This run uses the IHP SG13G2 PDK with a modified .lib file. The gates' delay, capacitance and power values were changed, so the results differ from those of the original IHP SG13G2. The other PDK files (.lef, .gds, wire RC) are unchanged.

--- src/rtl/gbf_stream_loader.sv ---
// gbf_stream_loader: accepts stream words and fills two GBF banks alternately,
// tracking which bank holds a complete, unreleased tile.
module gbf_stream_loader #(
  parameter int GBF_DATA_BITWIDTH = 512,
  parameter int GBF_ADDR_BITWIDTH = 5,
  parameter int GBF_DEPTH         = 32,
  parameter int TILE_CNT_BITWIDTH = 16
) (
  input  logic                           clk,
  input  logic                           reset,
  input  logic                           start,
  input  logic [TILE_CNT_BITWIDTH-1:0]   num_tiles,
  input  logic [GBF_ADDR_BITWIDTH:0]     fill_words,
  input  logic                           in_valid,
  input  logic [GBF_DATA_BITWIDTH-1:0]   in_data,
  output logic                           in_ready,
  input  logic                           gbf1_need_data,
  input  logic                           gbf2_need_data,
  output logic                           en1a,
  output logic                           we1a,
  output logic                           en2a,
  output logic                           we2a,
  output logic [GBF_ADDR_BITWIDTH-1:0]   addr1a,
  output logic [GBF_ADDR_BITWIDTH-1:0]   addr2a,
  output logic [GBF_DATA_BITWIDTH-1:0]   w_data1a,
  output logic [GBF_DATA_BITWIDTH-1:0]   w_data2a,
  output logic                           buf1_ready,
  output logic                           buf2_ready,
  output logic                           data_avail,
  output logic                           load_done
);
  localparam int A = GBF_ADDR_BITWIDTH;
  localparam int D = GBF_DATA_BITWIDTH;
  localparam int T = TILE_CNT_BITWIDTH;
  localparam logic [A:0]   ONE_W  = {{A{1'b0}}, 1'b1};
  localparam logic [A:0]   FW_MAX = (A+1)'(GBF_DEPTH);
  localparam logic [A-1:0] ONE_A  = {{(A-1){1'b0}}, 1'b1};
  localparam logic [T-1:0] ONE_T  = {{(T-1){1'b0}}, 1'b1};

  typedef enum logic [1:0] {IDLE, FILL, WAIT, DONE} state_t;

  state_t       state_q, state_d;
  logic         tgt_q, tgt_d;
  logic [A-1:0] w_q, w_d, lw_q, lw_d;
  logic [T-1:0] tiles_q, tiles_d, num_q, num_d;
  logic         buf1_q, buf1_d, buf2_q, buf2_d, pend1_q, pend1_d, pend2_q, pend2_d;
  logic         rdy_q, rdy_d, done_q, done_d, avail_q, avail_d, en1_q, en1_d, en2_q, en2_d;
  logic [A-1:0] a1_q, a1_d, a2_q, a2_d;
  logic [D-1:0] d1_q, d1_d, d2_q, d2_d;
  logic [A:0]   fw_c;
  logic         beat, last, occ1, occ2, tgt_occ, nxt_occ;

  assign fw_c    = fill_words > FW_MAX ? FW_MAX : fill_words;
  assign beat    = in_valid & rdy_q;
  assign last    = beat && w_q == lw_q;
  // A bank whose last write is still in flight counts as occupied
  assign occ1    = buf1_q | pend1_q;
  assign occ2    = buf2_q | pend2_q;
  assign tgt_occ = tgt_q ? occ2 : occ1;
  assign nxt_occ = tgt_q ? occ1 : occ2;

  always_comb begin
    state_d = state_q;
    tgt_d   = tgt_q;
    w_d     = w_q;
    tiles_d = tiles_q;
    num_d   = num_q;
    lw_d    = lw_q;
    if (start && (state_q == IDLE || state_q == DONE)) begin
      num_d   = num_tiles;
      lw_d    = A'(fw_c - ONE_W);
      tiles_d = '0;
      tgt_d   = 1'b0;
      w_d     = '0;
      state_d = num_tiles == '0 ? DONE : occ1 ? WAIT : FILL;
    end else if (state_q == WAIT) begin
      state_d = tgt_occ ? WAIT : FILL;
    end else if (last) begin
      w_d     = '0;
      tiles_d = tiles_q + ONE_T;
      tgt_d   = tiles_d == num_q ? tgt_q : ~tgt_q;
      state_d = tiles_d == num_q ? DONE : nxt_occ ? WAIT : FILL;
    end else if (beat) begin
      w_d = w_q + ONE_A;
    end
    pend1_d = last & ~tgt_q;
    pend2_d = last & tgt_q;
    buf1_d  = pend1_q | (buf1_q & ~gbf1_need_data);
    buf2_d  = pend2_q | (buf2_q & ~gbf2_need_data);
    avail_d = buf1_d | buf2_d;
    rdy_d   = state_d == FILL && !last;
    done_d  = state_d == DONE;
    en1_d   = beat & ~tgt_q;
    en2_d   = beat & tgt_q;
    a1_d    = en1_d ? w_q : '0;
    a2_d    = en2_d ? w_q : '0;
    d1_d    = en1_d ? in_data : '0;
    d2_d    = en2_d ? in_data : '0;
  end

  always_ff @(posedge clk or negedge reset) begin
    if (!reset) begin
      state_q <= IDLE;
      tgt_q   <= 1'b0;
      w_q     <= '0;
      lw_q    <= '0;
      tiles_q <= '0;
      num_q   <= '0;
      buf1_q  <= 1'b0;
      buf2_q  <= 1'b0;
      pend1_q <= 1'b0;
      pend2_q <= 1'b0;
      rdy_q   <= 1'b0;
      done_q  <= 1'b0;
      avail_q <= 1'b0;
      en1_q   <= 1'b0;
      en2_q   <= 1'b0;
      a1_q    <= '0;
      a2_q    <= '0;
      d1_q    <= '0;
      d2_q    <= '0;
    end else begin
      state_q <= state_d;
      tgt_q   <= tgt_d;
      w_q     <= w_d;
      lw_q    <= lw_d;
      tiles_q <= tiles_d;
      num_q   <= num_d;
      buf1_q  <= buf1_d;
      buf2_q  <= buf2_d;
      pend1_q <= pend1_d;
      pend2_q <= pend2_d;
      rdy_q   <= rdy_d;
      done_q  <= done_d;
      avail_q <= avail_d;
      en1_q   <= en1_d;
      en2_q   <= en2_d;
      a1_q    <= a1_d;
      a2_q    <= a2_d;
      d1_q    <= d1_d;
      d2_q    <= d2_d;
    end
  end

  assign in_ready   = rdy_q;
  assign en1a       = en1_q;
  assign we1a       = en1_q;
  assign en2a       = en2_q;
  assign we2a       = en2_q;
  assign addr1a     = a1_q;
  assign addr2a     = a2_q;
  assign w_data1a   = d1_q;
  assign w_data2a   = d2_q;
  assign buf1_ready = buf1_q;
  assign buf2_ready = buf2_q;
  assign data_avail = avail_q;
  assign load_done  = done_q;
endmodule

--- config.mk ---
export PLATFORM = ihp-sg13g2
export DESIGN_NAME = gbf_stream_loader
export DESIGN_NICKNAME = d
export VERILOG_FILES = /design/src/rtl/gbf_stream_loader.sv
export SDC_FILE = /design/constraint.sdc
export NUM_CORES = 1
export LEC_CHECK = 0
export BUFFER_PORTS_ARGS = -buffer_cell sg13g2_buf_4
export CAP_MARGIN = 20
export CELL_PAD_IN_SITES_DETAIL_PLACEMENT = 0
export CELL_PAD_IN_SITES_GLOBAL_PLACEMENT = 1
export CORE_AREA = 35 35 509 512
export DETAILED_ROUTE_END_ITERATION = 8
export DIE_AREA = 0 0 544 547
export LIB_FILES = /design/modified/sg13g2_stdcell_typ_1p20V_25C.lib
export PLACE_DENSITY_LB_ADDON = 0.1
export SYNTH_ARGS = -nofsm -noshare
export SYNTH_HDL_FRONTEND = slang
export SYNTH_SLANG_ARGS = --single-unit
--- constraint.sdc ---
create_clock -name clk -period 2.7 [get_ports clk]
set_clock_uncertainty 0.2 [all_clocks]
set_input_delay 0.405 -clock clk [delete_from_list [all_inputs] [get_ports clk]]
set_output_delay 0.405 -clock clk [all_outputs]
set_load 0.005 [all_outputs]
--- ihp-sg13g2_excerpts/config.mk ---
# Excerpt of ihp-sg13g2/config.mk
# A value set with ?= is a default, which the design's own settings replace.
export DONT_USE_CELLS += \
sg13g2_lgcp_1 \
sg13g2_sighold \
sg13g2_slgcp_1 \
sg13g2_dfrbp_2
export IO_PLACER_V ?= Metal2
export IO_PLACER_H ?= Metal3
export CORE_MARGIN ?= 17.5
export PLACE_DENSITY ?= 0.65
export MIN_ROUTING_LAYER    ?= Metal2
export MAX_ROUTING_LAYER    ?= Metal5
--- ihp-sg13g2_excerpts/tech.lef ---
# Excerpt of ihp-sg13g2/lef/sg13g2_tech.lef
LAYER Metal2
  TYPE ROUTING ;
  DIRECTION VERTICAL ;
  PITCH 0.48 ;
  WIDTH 0.20 ;
END Metal2
LAYER Metal3
  TYPE ROUTING ;
  DIRECTION HORIZONTAL ;
  PITCH 0.42 ;
  WIDTH 0.20 ;
END Metal3
LAYER Metal4
  TYPE ROUTING ;
  DIRECTION VERTICAL ;
  PITCH 0.48 ;
  WIDTH 0.20 ;
END Metal4
LAYER Metal5
  TYPE ROUTING ;
  DIRECTION HORIZONTAL ;
  PITCH 0.42 ;
  WIDTH 0.20 ;
END Metal5
# Excerpt of ihp-sg13g2/lef/sg13g2_stdcell.lef
SITE CoreSite
  CLASS CORE ;
  SIZE 0.48 BY 3.78 ;
END CoreSite
--- ihp-sg13g2_excerpts/setRC.tcl ---
# Excerpt of ihp-sg13g2/setRC.tcl
# kohm/um and pF/um, for estimates until the routed wires are extracted.
set_layer_rc -layer Metal2 -resistance 2.53519E-03 -capacitance 1.69121E-04
set_layer_rc -layer Metal3 -resistance 1.54329E-03 -capacitance 1.82832E-04
set_layer_rc -layer Metal4 -resistance 6.31424E-04 -capacitance 1.66454E-04
set_layer_rc -layer Metal5 -resistance 6.84051E-04 -capacitance 8.57431E-05
set_wire_rc -signal -resistance 2.07259E-03 -capacitance 1.73072E-04
set_wire_rc -clock -resistance 2.48603E-03 -capacitance 1.44812E-04
--- ihp-sg13g2_excerpts/modified/cells.lib ---
/* modified .lib: these are not the original PDK's values */
/* An excerpt, not the whole library; the values are the modified ones that the flow read. Cells:
   for some kinds of gate, the type with the most total area after synthesis of run 1. Some cells of
   the worst setup path after synthesis of run 1 are included. Some of that path's arcs have their
   delay table, with only the index points near the path's slews and loads. Where several tables fit
   an arc's edges, the slowest sets its delay; tables that set no delay on this path are left out.
   Further tables are examples, with their first few index points only. Everything else is left out.
   */
/* /design/modified/sg13g2_stdcell_typ_1p20V_25C.lib (modified) */
library (sg13g2_stdcell_typ_1p20V_25C) {
  delay_model : table_lookup;
  capacitive_load_unit (1,pf);
  leakage_power_unit : "1pW";
  time_unit : "1ns";
  voltage_unit : "1V";
  nom_voltage : 1.2;
  power_lut_template (POWER_7x7ds1) {
    variable_1 : input_transition_time;
    variable_2 : total_output_net_capacitance;
  }
  lu_table_template (TIMING_DELAY_7x7ds1) {
    variable_1 : input_net_transition;
    variable_2 : total_output_net_capacitance;
  }
  power_lut_template (passive_POWER_7x1ds1) {
    variable_1 : input_transition_time;
  }
  cell (sg13g2_a21oi_1) {
    area : 9.072;
    cell_leakage_power : 203.769;
    pin (Y) {
      direction : "output";
      function : "!((A1*A2)+B1)";
    }
    pin (A1) {
      direction : "input";
      capacitance : 0.00265225;
      rise_capacitance : 0.00262761;
      fall_capacitance : 0.00267689;
    }
    pin (A2) {
      direction : "input";
      capacitance : 0.00268355;
      rise_capacitance : 0.00272432;
      fall_capacitance : 0.00264278;
    }
    pin (B1) {
      direction : "input";
      capacitance : 0.0025329;
      rise_capacitance : 0.00259494;
      fall_capacitance : 0.00247086;
    }
  }
  cell (sg13g2_a221oi_1) {
    area : 14.5152;
    pin (Y) {
      direction : "output";
      function : "!((A1*A2)+(B1*B2)+C1)";
      timing () {
        related_pin : "C1";
        timing_sense : negative_unate;
        timing_type : combinational;
        when : "(!A1 * !A2 * B1 * !B2)";
        cell_rise (TIMING_DELAY_7x7ds1) {
          index_1 ("0.0186, 0.0966");
          index_2 ("0.001, 0.0234");
          values ( \
            "0.0577936, 0.216491", \
            "0.0847717, 0.247171" \
          );
        }
      }
    }
    pin (A1) {
      direction : "input";
      capacitance : 0.00261056;
      rise_capacitance : 0.0025883;
      fall_capacitance : 0.00263283;
    }
    pin (A2) {
      direction : "input";
      capacitance : 0.00264217;
      rise_capacitance : 0.00268467;
      fall_capacitance : 0.00259969;
    }
    pin (B1) {
      direction : "input";
      capacitance : 0.00257359;
      rise_capacitance : 0.00256626;
      fall_capacitance : 0.00258091;
    }
    pin (B2) {
      direction : "input";
      capacitance : 0.00265812;
      rise_capacitance : 0.00271502;
      fall_capacitance : 0.00260123;
    }
    pin (C1) {
      direction : "input";
      capacitance : 0.00251319;
      rise_capacitance : 0.00258137;
      fall_capacitance : 0.00244502;
    }
  }
  cell (sg13g2_and2_1) {
    area : 9.072;
    cell_leakage_power : 273.844;
    pin (X) {
      direction : "output";
      function : "(A*B)";
      timing () {
        related_pin : "A";
        timing_sense : positive_unate;
        timing_type : combinational;
        cell_rise (TIMING_DELAY_7x7ds1) {
          index_1 ("0.0186, 0.0966, 0.174");
          index_2 ("0.001, 0.0234");
          values ( \
            "0.0609937, 0.124275", \
            "0.0906082, 0.154785", \
            "0.110042, 0.174979" \
          );
        }
      }
      internal_power () {
        related_pin : "B";
        rise_power (POWER_7x7ds1) {
          index_1 ("0.0186, 0.0966");
          index_2 ("0.001, 0.0234, 0.039");
          values ( \
            "0.00468831, 0.00492977, 0.00493118", \
            "0.00454039, 0.00475655, 0.00481435" \
          );
        }
      }
    }
    pin (A) {
      direction : "input";
      capacitance : 0.00312735;
      rise_capacitance : 0.00312958;
      fall_capacitance : 0.00312511;
    }
    pin (B) {
      direction : "input";
      capacitance : 0.00311943;
      rise_capacitance : 0.00318508;
      fall_capacitance : 0.00305377;
    }
  }
  cell (sg13g2_buf_1) {
    area : 7.2576;
    cell_leakage_power : 136.793;
    pin (X) {
      direction : "output";
      function : "A";
      internal_power () {
        related_pin : "A";
        rise_power (POWER_7x7ds1) {
          index_1 ("0.0186, 0.0966");
          index_2 ("0.001, 0.0234, 0.039");
          values ( \
            "0.00622872, 0.00667562, 0.00666414", \
            "0.00593292, 0.00629923, 0.00638294" \
          );
        }
      }
    }
    pin (A) {
      direction : "input";
      capacitance : 0.00264817;
      rise_capacitance : 0.00268249;
      fall_capacitance : 0.00261384;
    }
  }
  cell (sg13g2_buf_4) {
    area : 14.5152;
    pin (X) {
      direction : "output";
      function : "A";
      timing () {
        related_pin : "A";
        timing_sense : positive_unate;
        timing_type : combinational;
        cell_fall (TIMING_DELAY_7x7ds1) {
          index_1 ("0.0186, 0.0966, 0.174");
          index_2 ("0.001, 0.0936, 0.156");
          values ( \
            "0.108654, 0.220364, 0.281983", \
            "0.17373, 0.287196, 0.349087", \
            "0.216673, 0.333769, 0.395605" \
          );
        }
      }
    }
    pin (A) {
      direction : "input";
      capacitance : 0.00433152;
      rise_capacitance : 0.00451526;
      fall_capacitance : 0.00414778;
    }
  }
  cell (sg13g2_dfrbpq_1) {
    area : 48.9888;
    cell_leakage_power : 1271.18;
    pin (Q) {
      direction : "output";
      function : "IQ";
      timing () {
        related_pin : "CLK";
        timing_sense : non_unate;
        timing_type : rising_edge;
        cell_rise (TIMING_DELAY_7x7ds1) {
          index_1 ("0.0186, 0.0966, 0.174");
          index_2 ("0.001, 0.0234");
          values ( \
            "0.159438, 0.225987", \
            "0.197761, 0.264896", \
            "0.223943, 0.290955" \
          );
        }
      }
    }
    pin (CLK) {
      direction : "input";
      capacitance : 0.00279738;
      rise_capacitance : 0.00299904;
      fall_capacitance : 0.0025621;
      internal_power () {
        rise_power (passive_POWER_7x1ds1) {
          index_1 ("0.0186, 0.0966, 0.174");
          values ( \
            "0.0121515, 0.0117266, 0.0117556" \
          );
        }
      }
    }
    pin (D) {
      direction : "input";
      capacitance : 0.00143382;
      rise_capacitance : 0.00142363;
      fall_capacitance : 0.00144402;
    }
    pin (RESET_B) {
      direction : "input";
      capacitance : 0.00513753;
      rise_capacitance : 0.00514756;
      fall_capacitance : 0.00512916;
    }
    ff (IQ,IQN) {
      clear : "RESET_B'";
      clocked_on : "CLK";
      next_state : "D";
    }
  }
  cell (sg13g2_inv_1) {
    area : 5.4432;
    cell_leakage_power : 84.4243;
    pin (Y) {
      direction : "output";
      function : "!(A)";
      timing () {
        related_pin : "A";
        timing_sense : negative_unate;
        timing_type : combinational;
        cell_rise (TIMING_DELAY_7x7ds1) {
          index_1 ("0.0186, 0.0966, 0.174");
          index_2 ("0.001, 0.0234, 0.039");
          values ( \
            "0.0203591, 0.0840479, 0.126856", \
            "0.0394351, 0.126105, 0.170619", \
            "0.0489647, 0.15942, 0.209125" \
          );
        }
      }
    }
    pin (A) {
      direction : "input";
      capacitance : 0.00295347;
      rise_capacitance : 0.00300678;
      fall_capacitance : 0.00290018;
    }
  }
  cell (sg13g2_mux2_1) {
    area : 18.144;
    cell_leakage_power : 386.752;
    pin (X) {
      direction : "output";
      function : "(!S*A0)+(S*A1)";
      timing () {
        related_pin : "A0";
        timing_sense : positive_unate;
        timing_type : combinational;
        cell_rise (TIMING_DELAY_7x7ds1) {
          index_1 ("0.0186, 0.0966, 0.174");
          index_2 ("0.001, 0.0234, 0.039");
          values ( \
            "0.113533, 0.215019, 0.278809", \
            "0.164568, 0.266532, 0.330461", \
            "0.199297, 0.302544, 0.366679" \
          );
        }
      }
    }
    pin (A0) {
      direction : "input";
      capacitance : 0.00255811;
      rise_capacitance : 0.00259717;
      fall_capacitance : 0.00251903;
    }
    pin (A1) {
      direction : "input";
      capacitance : 0.00265384;
      rise_capacitance : 0.00269275;
      fall_capacitance : 0.00261493;
    }
    pin (S) {
      direction : "input";
      capacitance : 0.00464629;
      rise_capacitance : 0.00468886;
      fall_capacitance : 0.00460371;
    }
  }
  cell (sg13g2_nand4_1) {
    area : 10.8864;
    cell_leakage_power : 124.538;
    pin (Y) {
      direction : "output";
      function : "!(A*B*C*D)";
      timing () {
        related_pin : "D";
        timing_sense : negative_unate;
        timing_type : combinational;
        cell_fall (TIMING_DELAY_7x7ds1) {
          index_1 ("0.0966, 0.174, 0.3294");
          index_2 ("0.001, 0.0234");
          values ( \
            "0.187126, 0.498774", \
            "0.21758, 0.53911", \
            "0.262283, 0.608906" \
          );
        }
      }
    }
    pin (A) {
      direction : "input";
      capacitance : 0.00258393;
      rise_capacitance : 0.00261222;
      fall_capacitance : 0.00255562;
    }
    pin (B) {
      direction : "input";
      capacitance : 0.00270931;
      rise_capacitance : 0.00279628;
      fall_capacitance : 0.00262232;
    }
    pin (C) {
      direction : "input";
      capacitance : 0.00272616;
      rise_capacitance : 0.00282458;
      fall_capacitance : 0.00262775;
    }
    pin (D) {
      direction : "input";
      capacitance : 0.00269941;
      rise_capacitance : 0.00280914;
      fall_capacitance : 0.00258968;
    }
  }
  cell (sg13g2_nor2_1) {
    area : 7.2576;
    cell_leakage_power : 110.288;
    pin (Y) {
      direction : "output";
      function : "!(A+B)";
    }
    pin (A) {
      direction : "input";
      capacitance : 0.00252376;
      rise_capacitance : 0.00250011;
      fall_capacitance : 0.00254742;
    }
    pin (B) {
      direction : "input";
      capacitance : 0.00242282;
      rise_capacitance : 0.002484;
      fall_capacitance : 0.00236163;
    }
  }
  cell (sg13g2_nor4_2) {
    area : 21.7728;
    pin (Y) {
      direction : "output";
      function : "!(A+B+C+D)";
      timing () {
        related_pin : "A";
        timing_sense : negative_unate;
        timing_type : combinational;
        cell_rise (TIMING_DELAY_7x7ds1) {
          index_1 ("0.0186, 0.0966");
          index_2 ("0.001, 0.0468, 0.078");
          values ( \
            "0.110092, 0.382253, 0.564789", \
            "0.135293, 0.407999, 0.59119" \
          );
        }
      }
    }
    pin (A) {
      direction : "input";
      capacitance : 0.00477987;
      rise_capacitance : 0.00472465;
      fall_capacitance : 0.00483508;
    }
    pin (B) {
      direction : "input";
      capacitance : 0.00474524;
      rise_capacitance : 0.00473084;
      fall_capacitance : 0.00475963;
    }
    pin (C) {
      direction : "input";
      capacitance : 0.00470781;
      rise_capacitance : 0.00473112;
      fall_capacitance : 0.0046845;
    }
    pin (D) {
      direction : "input";
      capacitance : 0.0045932;
      rise_capacitance : 0.0047465;
      fall_capacitance : 0.00443989;
    }
  }
  cell (sg13g2_o21ai_1) {
    area : 9.072;
    cell_leakage_power : 162.099;
    pin (Y) {
      direction : "output";
      function : "!((A1+A2)*B1)";
      timing () {
        related_pin : "A1";
        timing_sense : negative_unate;
        timing_type : combinational;
        cell_rise (TIMING_DELAY_7x7ds1) {
          index_1 ("0.0186, 0.0966, 0.174");
          index_2 ("0.001, 0.0234, 0.039");
          values ( \
            "0.0728572, 0.243753, 0.360773", \
            "0.10393, 0.279075, 0.396402", \
            "0.124134, 0.309304, 0.427061" \
          );
        }
      }
    }
    pin (A1) {
      direction : "input";
      capacitance : 0.00279839;
      rise_capacitance : 0.00287527;
      fall_capacitance : 0.0027215;
    }
    pin (A2) {
      direction : "input";
      capacitance : 0.0027727;
      rise_capacitance : 0.00292786;
      fall_capacitance : 0.00261754;
    }
    pin (B1) {
      direction : "input";
      capacitance : 0.00266399;
      rise_capacitance : 0.00273868;
      fall_capacitance : 0.0025893;
    }
  }
  cell (sg13g2_or2_1) {
    area : 9.072;
    cell_leakage_power : 256.216;
    pin (X) {
      direction : "output";
      function : "(A+B)";
      timing () {
        related_pin : "A";
        timing_sense : positive_unate;
        timing_type : combinational;
        cell_rise (TIMING_DELAY_7x7ds1) {
          index_1 ("0.0186, 0.0966");
          index_2 ("0.001, 0.0234, 0.039");
          values ( \
            "0.06764, 0.146809, 0.198929", \
            "0.112236, 0.192034, 0.244217" \
          );
        }
      }
    }
    pin (A) {
      direction : "input";
      capacitance : 0.00204906;
      rise_capacitance : 0.00204122;
      fall_capacitance : 0.0020569;
    }
    pin (B) {
      direction : "input";
      capacitance : 0.00190661;
      rise_capacitance : 0.00194964;
      fall_capacitance : 0.00186357;
    }
  }
  cell (sg13g2_xnor2_1) {
    area : 14.5152;
    cell_leakage_power : 432.383;
    pin (Y) {
      direction : "output";
      function : "!(A^B)";
      timing () {
        related_pin : "B";
        timing_sense : positive_unate;
        timing_type : combinational;
        when : "A";
        cell_fall (TIMING_DELAY_7x7ds1) {
          index_1 ("0.0966, 0.174");
          index_2 ("0.001, 0.0234");
          values ( \
            "0.114354, 0.217383", \
            "0.137223, 0.241525" \
          );
        }
      }
    }
    pin (A) {
      direction : "input";
      capacitance : 0.00517205;
      rise_capacitance : 0.00520258;
      fall_capacitance : 0.00514151;
    }
    pin (B) {
      direction : "input";
      capacitance : 0.00468125;
      rise_capacitance : 0.00470084;
      fall_capacitance : 0.00466165;
    }
  }
}
Results with the modified .lib:
The excerpt's cells in the synthesized netlist of run 1
cells by type
  cell              count  area of all instances (sq um)
  dfrbpq_1          1,088  53,299.8
  and2_1            1,038  9,416.7
  buf_1             133    965.3
  mux2_1            18     326.6
  xnor2_1           19     275.8
  nor2_1            35     254.0
  o21ai_1           25     226.8
  nand4_1           14     152.4
  a21oi_1           12     108.9
  inv_1             18     98.0
  nor4_2            2      43.5
  or2_1             4      36.3
  a221oi_1          2      29.0
  buf_4             1      14.5
  other types (16)  121    1,320.7
  total             2,530  66,568.3

Worst setup path after synthesis of run 1, arc by arc
No wires, ideal clock.

start of the path
  path kind = flip-flop to flip-flop
  launch clock arrival = 0.0000 ns

arcs
  cell      arc       edges         input transition (ns)  load capacitance (pF)  arc delay (ns)
  dfrbpq_1  CLK to Q  rise to rise  0.0000                 0.0102                 0.1775
  buf_8     A to X    rise to rise  0.0535                 0.0225                 0.1414
  nand4_1   B to Y    rise to fall  0.0458                 0.0042                 0.1816
  buf_4     A to X    fall to fall  0.1513                 0.0268                 0.2364
  nor4_2    A to Y    fall to rise  0.0693                 0.0208                 0.2440
  nand3_1   C to Y    rise to fall  0.2421                 0.0047                 0.2344
  xnor2_1   B to Y    fall to fall  0.1412                 0.0024                 0.1342
  a221oi_1  C1 to Y   fall to rise  0.0448                 0.0105                 0.1344
  nand4_1   D to Y    rise to fall  0.1908                 0.0052                 0.2839
  nand2_1   B to Y    fall to rise  0.1869                 0.0014                 0.1194

end of the path
  data arrival time = 1.8874 ns
  data required time = 2.3598 ns
  path slack = 0.4724 ns

Results with the modified .lib:
==> reports/results.ini, run 1 <==
[die]
design.portCount=1583
horizontal_die_dimension_um=544
placement_rows=125
design.core.area_um2=224000
chipHeight_um=547
fp.dieArea_um2=298000
initial_core_util=0.297
taps=0

[logic_synthesis]
number_of_storage_elements_in_the_synthesis_netlist=1088
average_size_of_a_mapped_cell_um2=26.3
yosysWarningCount=1
synth.cell_area_um2=66600
synth_sequential_area_ratio=0.801
synthesis.nets=3070
synth_cell_type_count=30
syn_inst=2530

[timing]
final.setup.tns_ns=0
timing.final.crit_period_ns=2.65
drv_fanout=1
period_share=0.981
slew-limit-headroom=0.795
grt_setup_unrepaired=yes
timing.final.hold_violations=0
max_clock_freq_mhz=378
setup_viol_count_final=0
final_max_slew_viol_count=0
tightest_slew_ns=0.514

[global_route]
grt_usage=0.119
gr-total-overflow=0
grt_max_degree=17
wire_length_of_the_first_global_routing_pass_um=359000
grt_antenna_before_repair=4
first_global_vias=30798

[clock_network]
insertion_delay_ns=0.86
clk_pin_slew_worst_paths_ns=0.04
ctsLongestPathBuffers=4
ctsRootBufferMaster=sg13g2_buf_16
cts-buffers-inserted=185
htreeDepth=5
clock_sinks=1088
cts_tree=done

[power_and_ir_drop]
power_frac_comb=0.126
power_leakage_nw=13500
switching_power_mw=8.90
vdd_ir_drop_max_mv=12.3
share_clk_of_total_power=0.334
fraction_of_power_spent_switching_nets=0.178
internal_power_mw=41.2
power_density_nw_per_um2=452
power.sequential.fraction=0.539

[worst_setup_path]
critical_path.max_stage_delay_ns=0.67
worst_setup_path_start_kind=primary input
worstPathCellList=dlygate4sd3_1 > buf_4 > nand2_1 > nor2_1 > buf_8 > buf_2 > buf_1 > buf_1 > and2_1
cp.arrival_ns=3.17
timing.critical_path.mode_cell=sg13g2_buf_1
crit_required_ns=3.22
crit_path_end_kind=flip-flop
max_fanout_on_critical_path=8
critical_path_class=in2reg
critical_path.slowest_cell=sg13g2_dlygate4sd3_1

[run_status]
status=finished with violations
violations_in_the_final_reports=max-fanout violations

[finish]
diodes=0
syn_to_layout_area_delta_pct=66.6
post_layout_nonfiller_instances=5201
nNetsFinal=5735
post_route_cells_drive_above_1_share=0.375
final_cell_area_um2=111000

[hold_path]
hold_path_class=reg2reg

[detailed_routing]
postRouteAntennaNets=0
remaining_drc_errors=0
drt-pass1-iter-count=4
route.vias.total=27689
wirelength_per_cell_um=54.7
routed_wirelength_um=284000
route.detailed.vias_per_inst=5.32
drt-initial-drc-count=1351

[place]
io_buffers=1582
placed_cells=4456
routabilityCongestion=0.677
placedInstanceArea_um2=93200
hpwlAfterDp_um=246000

[job]
cap_violations=0

==> layout make-up <==
cell class	count	area, um^2
multi-input combinational	1281	12100
timing repair buffer	2621	36700
sequential	1088	53300
fill	12015	113000
clock buffer	193	8750
inverter	18	98.0
==> worst max-delay path: cells and delay by family <==
family	cells	cell delay (ns)
buf+inv	6	2.16
simple gates	3	0.59
==> sequential cells by signal, summed over array words and instances (netlist names) <==
signal,flops
lw_q,5
w_q,5
data_avail,1
w_data2a,512
tgt_q,1
num_q,16
pend1_q,1
tiles_q,16
addr1a,5
state_q,2
buf2_ready,1
addr2a,5
load_done,1
w_data1a,512
in_ready,1
pend2_q,1
en1a,1
en2a,1
buf1_ready,1
==> layout by cell type (no fill, tap or decap), types with 5 or more instances in the layout <==
master	count
sg13g2_nand2b_1	7
sg13g2_xnor2_1	19
sg13g2_mux2_1	18
sg13g2_nor2b_1	10
sg13g2_and3_1	5
sg13g2_dlygate4sd3_1	544
sg13g2_o21ai_1	25
sg13g2_inv_1	18
sg13g2_nand2_1	18
sg13g2_a21oi_1	12
sg13g2_nor4_1	10
sg13g2_buf_4	1593
sg13g2_a22oi_1	5
sg13g2_nand4_1	14
sg13g2_and4_1	5
sg13g2_a21o_1	5
sg13g2_buf_8	57
sg13g2_nand3_1	14
sg13g2_and2_1	1038
sg13g2_dfrbpq_1	1082
sg13g2_buf_16	195
sg13g2_nor3_1	9
sg13g2_xor2_1	17
sg13g2_buf_2	97
sg13g2_dfrbpq_2	6
sg13g2_buf_1	328
sg13g2_nor2_1	35
==> power by group through the flow <==
stage | clock network (mW) | registers, mW | logic [mW]
4_1_cts | 16.8 | 27.0 | 6.40
6_report | 16.8 | 27.0 | 6.32
2_1_floorplan | 0 | 27.2 | 1.26
3_3_place_gp | 0 | 27.4 | 5.77
5_1_grt | 17.4 | 27.1 | 6.80
3_5_place_dp | 0 | 27.4 | 5.75
==> path summary, 6_finish.rpt <==
check / startpoint / to / slack, ns / depth (start not counted)
min in group asynchronous: reset / w_data1a[267]$_DFF_PN0_ / 0.62 / 3
min: pend1_q$_DFF_PN0_ / buf1_ready$_DFF_PN0_ / 0.10 / 1
min reg2reg: pend1_q$_DFF_PN0_ / buf1_ready$_DFF_PN0_ / 0.10 / 1
max in group asynchronous: reset / lw_q[2]$_DFFE_PN0P_ / 0.47 / 8
max: in_valid / w_data1a[302]$_DFF_PN0_ / 0.05 / 9
max reg2reg: in_ready$_DFF_PN0_ / w_data1a[302]$_DFF_PN0_ / 0.26 / 7
==> cell usage after synthesis <==
master,instances,share of area
sg13g2_nand2b_1,7,0.00095
sg13g2_and3_1,5,0.00095
sg13g2_nand4_1,14,0.0023
sg13g2_buf_2,6,0.00082
sg13g2_and2_1,1038,0.14
sg13g2_and4_1,5,0.0011
sg13g2_nor2b_1,10,0.0014
sg13g2_buf_1,133,0.015
sg13g2_or2_1,4,0.00055
sg13g2_xor2_1,17,0.0037
sg13g2_or4_1,2,0.00044
sg13g2_a221oi_1,2,0.00044
sg13g2_o21ai_1,25,0.0034
sg13g2_nand3b_1,4,0.00076
sg13g2_dfrbpq_1,1088,0.80
sg13g2_nor4_2,2,0.00065
sg13g2_a21o_1,5,0.00095
sg13g2_nor2_1,35,0.0038
sg13g2_or3_1,1,0.00019
sg13g2_a22oi_1,5,0.00081
sg13g2_nand2_1,18,0.0020
sg13g2_nand3_1,14,0.0019
sg13g2_buf_4,1,0.00022
sg13g2_xnor2_1,19,0.0041
sg13g2_a21oi_1,12,0.0016
sg13g2_mux2_1,18,0.0049
sg13g2_inv_1,18,0.0015
sg13g2_buf_8,3,0.0011
sg13g2_nor4_1,10,0.0016
sg13g2_nor3_1,9,0.0012
==> routing by layer <==
metal	track usage	vias up	wire [um]	part of all wire
Metal4	0.000609	12	1870	0.0066
Metal3	0.237	274	157000	0.55
Metal1	-	14193	-	-
Metal2	0.236	13210	125000	0.44
Metal5	0	-	56	0.00020
==> what timing repair did <==
item                                    in CTS  in global routing
hold buffers                               544                  0
hold endpoints to repair                  1085                  0
endpoints found under the setup margin       0                  4
setup buffers                                0                  8
resized for setup                            0                  8
==> cells by family (layout without fill, tap and decap cells) <==
group	Yosys count	count (layout)	synth area share
simple gates	1178	1178	0.161
flops	1088	1088	0.801
buf+inv	161	2832	0.0181
compound gates	49	49	0.00725
xor+xnor	36	36	0.00785
mux	18	18	0.00491
==> through the flow <==
| stage | worst slack (ns) | total power, mW | hold WS [ns] | util |
|---|---|---|---|---|
| 6_report | 0.0524 | 50.1 | 0.101 | 0.496 |
| 2_1_floorplan | 0.472 | 28.5 | 0.0693 | - |
| 3_5_place_dp | -0.101 | 33.1 | 0.0908 | 0.416 |
| 4_1_cts | 0.0540 | 50.2 | 0.0374 | 0.495 |
| 5_1_grt | -0.0303 | 51.3 | 0.0290 | 0.496 |
| 3_3_place_gp | 0.0554 | 33.1 | 0.0900 | 0.416 |
Power figures use the tool's default switching activity.
==> inputs of run 2 (changes only) <==
--- a/config.mk
+++ b/config.mk
@@ -5,13 +5,13 @@
 export SDC_FILE = /design/constraint.sdc
 export NUM_CORES = 1
 export LEC_CHECK = 0
-export BUFFER_PORTS_ARGS = -buffer_cell sg13g2_buf_4
 export CAP_MARGIN = 20
 export CELL_PAD_IN_SITES_DETAIL_PLACEMENT = 0
 export CELL_PAD_IN_SITES_GLOBAL_PLACEMENT = 1
-export CORE_AREA = 35 35 509 512
+export CORE_AREA = 35 35 506 509
 export DETAILED_ROUTE_END_ITERATION = 8
-export DIE_AREA = 0 0 544 547
+export DIE_AREA = 0 0 541 544
+export DONT_BUFFER_PORTS = 1
 export LIB_FILES = /design/modified/sg13g2_stdcell_typ_1p20V_25C.lib
 export PLACE_DENSITY_LB_ADDON = 0.1
 export SYNTH_ARGS = -nofsm -noshare
Results with the modified .lib:
==> reports/results.ini, run 2 (synthesis gave the netlist of run 1 again) <==
[clock_network]
clk_pin_slew_worst_paths_ns=0.05  ; was 0.04 ns
cts_tree=done  ; unchanged
ctsRootBufferMaster=sg13g2_buf_16  ; unchanged
insertion_delay_ns=0.86  ; about the same
ctsLongestPathBuffers=4  ; unchanged
cts-buffers-inserted=185  ; unchanged
htreeDepth=5  ; unchanged
clock_sinks=1088  ; unchanged

[timing]
setup_viol_count_final=0  ; unchanged
timing.final.hold_violations=0  ; unchanged
final.setup.tns_ns=0  ; unchanged
period_share=0.953  ; was 0.981
final_setup_margin_ns=0.127  ; was 0.0524 ns
drv_fanout=1  ; unchanged
fin_hold_ws_ns=0.102  ; was 0.101 ns
max_clock_freq_mhz=389  ; was 378 MHz
final_max_slew_viol_count=0  ; unchanged
tightest_slew_ns=0.566  ; was 0.514 ns
timing.final.crit_period_ns=2.57  ; was 2.65 ns
slew-limit-headroom=0.774  ; was 0.795
grt_setup_unrepaired=yes  ; unchanged

[die]
placement_rows=124  ; was 125
horizontal_die_dimension_um=541  ; was 544 um
design.portCount=1583  ; unchanged
initial_core_util=0.302  ; was 0.297
design.core.area_um2=221000  ; was 224000 um^2
fp.dieArea_um2=294000  ; was 298000 um^2
taps=0  ; unchanged
chipHeight_um=544  ; was 547 um

[worst_setup_path]
critical_path.max_stage_delay_ns=0.48  ; was 0.67 ns
crit_required_ns=3.11  ; was 3.22 ns
worstPathCellList=buf_8 > buf_1 > buf_1 > buf_1 > buf_1 > buf_2 > buf_1 > buf_1  ; was dlygate4sd3_1 > buf_4 > nand2_1 > nor2_1 > buf_8 > buf_2 > buf_1 > buf_1 > and2_1
worst_setup_path_start_kind=primary input  ; unchanged
max_fanout_on_critical_path=8  ; unchanged
crit_family=buffers and inverters  ; unchanged
cp.arrival_ns=2.98  ; was 3.17 ns
worstPathBufferInverterCount=8  ; was 6
critical_path_class=in2async  ; was in2reg
r2r_slack_ns=0.18  ; was 0.26 ns
reg2regPathDepth=5  ; was 7
worst_r2r_endpoint=w_data2a[481]$_DFF_PN0_  ; was w_data1a[302]$_DFF_PN0_
timing.rr.start=in_ready$_DFF_PN0_  ; unchanged
timing.critical_path.mode_cell=sg13g2_buf_1  ; unchanged
critical_path.slowest_cell=sg13g2_buf_1  ; was sg13g2_dlygate4sd3_1
crit_path_end_kind=asynchronous set/reset pin  ; was flip-flop

[run_status]
status=finished with violations  ; unchanged
violations_in_the_final_reports=max-fanout violations  ; unchanged

[finish]
final_cell_area_um2=91600  ; was 111000 um^2
post_route_cells_drive_above_1_share=0.0753  ; was 0.375
final_core_utilization=0.415  ; was 0.496
post_layout_nonfiller_instances=3856  ; was 5201
commonest_non_fill_non_tap_cell_in_the_layout=sg13g2_dfrbpq_1  ; was sg13g2_buf_4
syn_to_layout_area_delta_pct=37.6  ; was 66.6%
final_cell_mix=sg13g2_dfrbpq_1 (1083), sg13g2_and2_1 (1038), sg13g2_dlygate4sd3_1 (821), sg13g2_buf_1 (364), sg13g2_buf_16 (195)  ; was sg13g2_buf_4 (1593), sg13g2_dfrbpq_1 (1082), sg13g2_and2_1 (1038), sg13g2_dlygate4sd3_1 (544), sg13g2_buf_1 (328)
fillers=12362  ; was 12015
nNetsFinal=4387  ; was 5735

[global_route]
first_global_vias=24318  ; was 30798
gr-total-overflow=0  ; unchanged
grt_usage=0.112  ; was 0.119
grt_antenna_before_repair=14  ; was 4
wire_length_of_the_first_global_routing_pass_um=331000  ; was 359000 um
grt_max_degree=17  ; unchanged

[hold_path]
hold_path_class=reg2reg  ; unchanged
hold_path.startpoint=pend1_q$_DFF_PN0_  ; unchanged
min_to=buf1_ready$_DFF_PN0_  ; unchanged
hold-path-cell-count=1  ; unchanged

[detailed_routing]
wirelength_per_cell_um=69.6  ; was 54.7 um
route.detailed.vias_per_inst=6.17  ; was 5.32
route.vias.total=23786  ; was 27689
drt-initial-drc-count=1428  ; was 1351
postRouteAntennaNets=0  ; unchanged
remaining_drc_errors=0  ; unchanged
drt-pass1-iter-count=5  ; was 4
routed_wirelength_um=269000  ; was 284000 um

[place]
io_buffers=0  ; was 1582
hpwlAfterDp_um=226000  ; was 246000 um
post-place-ws_ns=-2.22  ; was -0.101 ns
routabilityCongestion=0.711  ; was 0.677
placed_cells=2835  ; was 4456
placedInstanceArea_um2=69200  ; was 93200 um^2

[power_and_ir_drop]
power_leakage_nw=14800  ; was 13500 nW
power_density_nw_per_um2=524  ; was 452 nW/um^2
vdd_ir_drop_max_mv=8.38  ; was 12.3 mV
power.total_mw=48.0  ; was 50.1 mW

[job]
cap_violations=0  ; unchanged

run 2: changes by cell type in the layout (fill, tap and decap cells not counted), moves of 3 or more:
cell                  before  now
sg13g2_buf_1             328  364
sg13g2_dlygate4sd3_1     544  821
sg13g2_buf_2              97   49
sg13g2_buf_4            1593   15
sg13g2_antennanp           0    3
sg13g2_buf_8              57   22
run 2: area by class of cell:
class / instances / area [um^2] / area share
antenna: 3 / 16.3 / 0.000178
multi-input combinational: 1281 / 12100 / 0.132
inverter: 18 / 98.0 / 0.00107
timing repair buffer: 1273 / 17300 / 0.189
clock buffer: 193 / 8750 / 0.0956
sequential: 1088 / 53300 / 0.582
run 2: how the worst max path moves through the flow:
stage / start / to / slack [ns] / cells past startpoint
floorplan: tiles_q[0]$_DFFE_PN0P_ / state_q[0]$_DFF_PN0_ / 0.47 / 9
global route: tiles_q[1]$_DFFE_PN0P_ / load_done$_DFF_PN0_ / -0.03 / 7
finish: reset / w_data2a[510]$_DFF_PN0_ / 0.13 / 8
global placement: reset / w_data2a[337]$_DFF_PN0_ / -2.04 / 11
CTS: reset / w_data2a[385]$_DFF_PN0_ / 0.02 / 9
detailed placement: reset / w_data1a[364]$_DFF_PN0_ / -2.22 / 11
run 2: report_power, final:
| part | internal (mW) | switching (mW) |
|---|---|---|
| clock | 11.3 | 5.36 |
| combinational | 1.75 | 1.74 |
| sequential | 26.5 | 1.32 |
| total | 39.5 | 8.42 |
run 2: per-layer routing:
layer / track usage / wire length [um] / vias to the layer above
Metal1: - / - / 11459
Metal2: 0.231 / 121000 / 11790
Metal3: 0.217 / 143000 / 513
Metal4: 0.00160 / 4190 / 24
Metal5: 0 / 173 / -
run 2: timing repair:
action / in CTS / in global routing
pin swaps: 0 / 12
hold buffers: 607 / 214
setup buffers: 2 / 5
endpoints found under the hold margin: 1085 / 335
gates cloned: 0 / 0
setup endpoints to repair: 552 / 143
resized for setup: 15 / 28
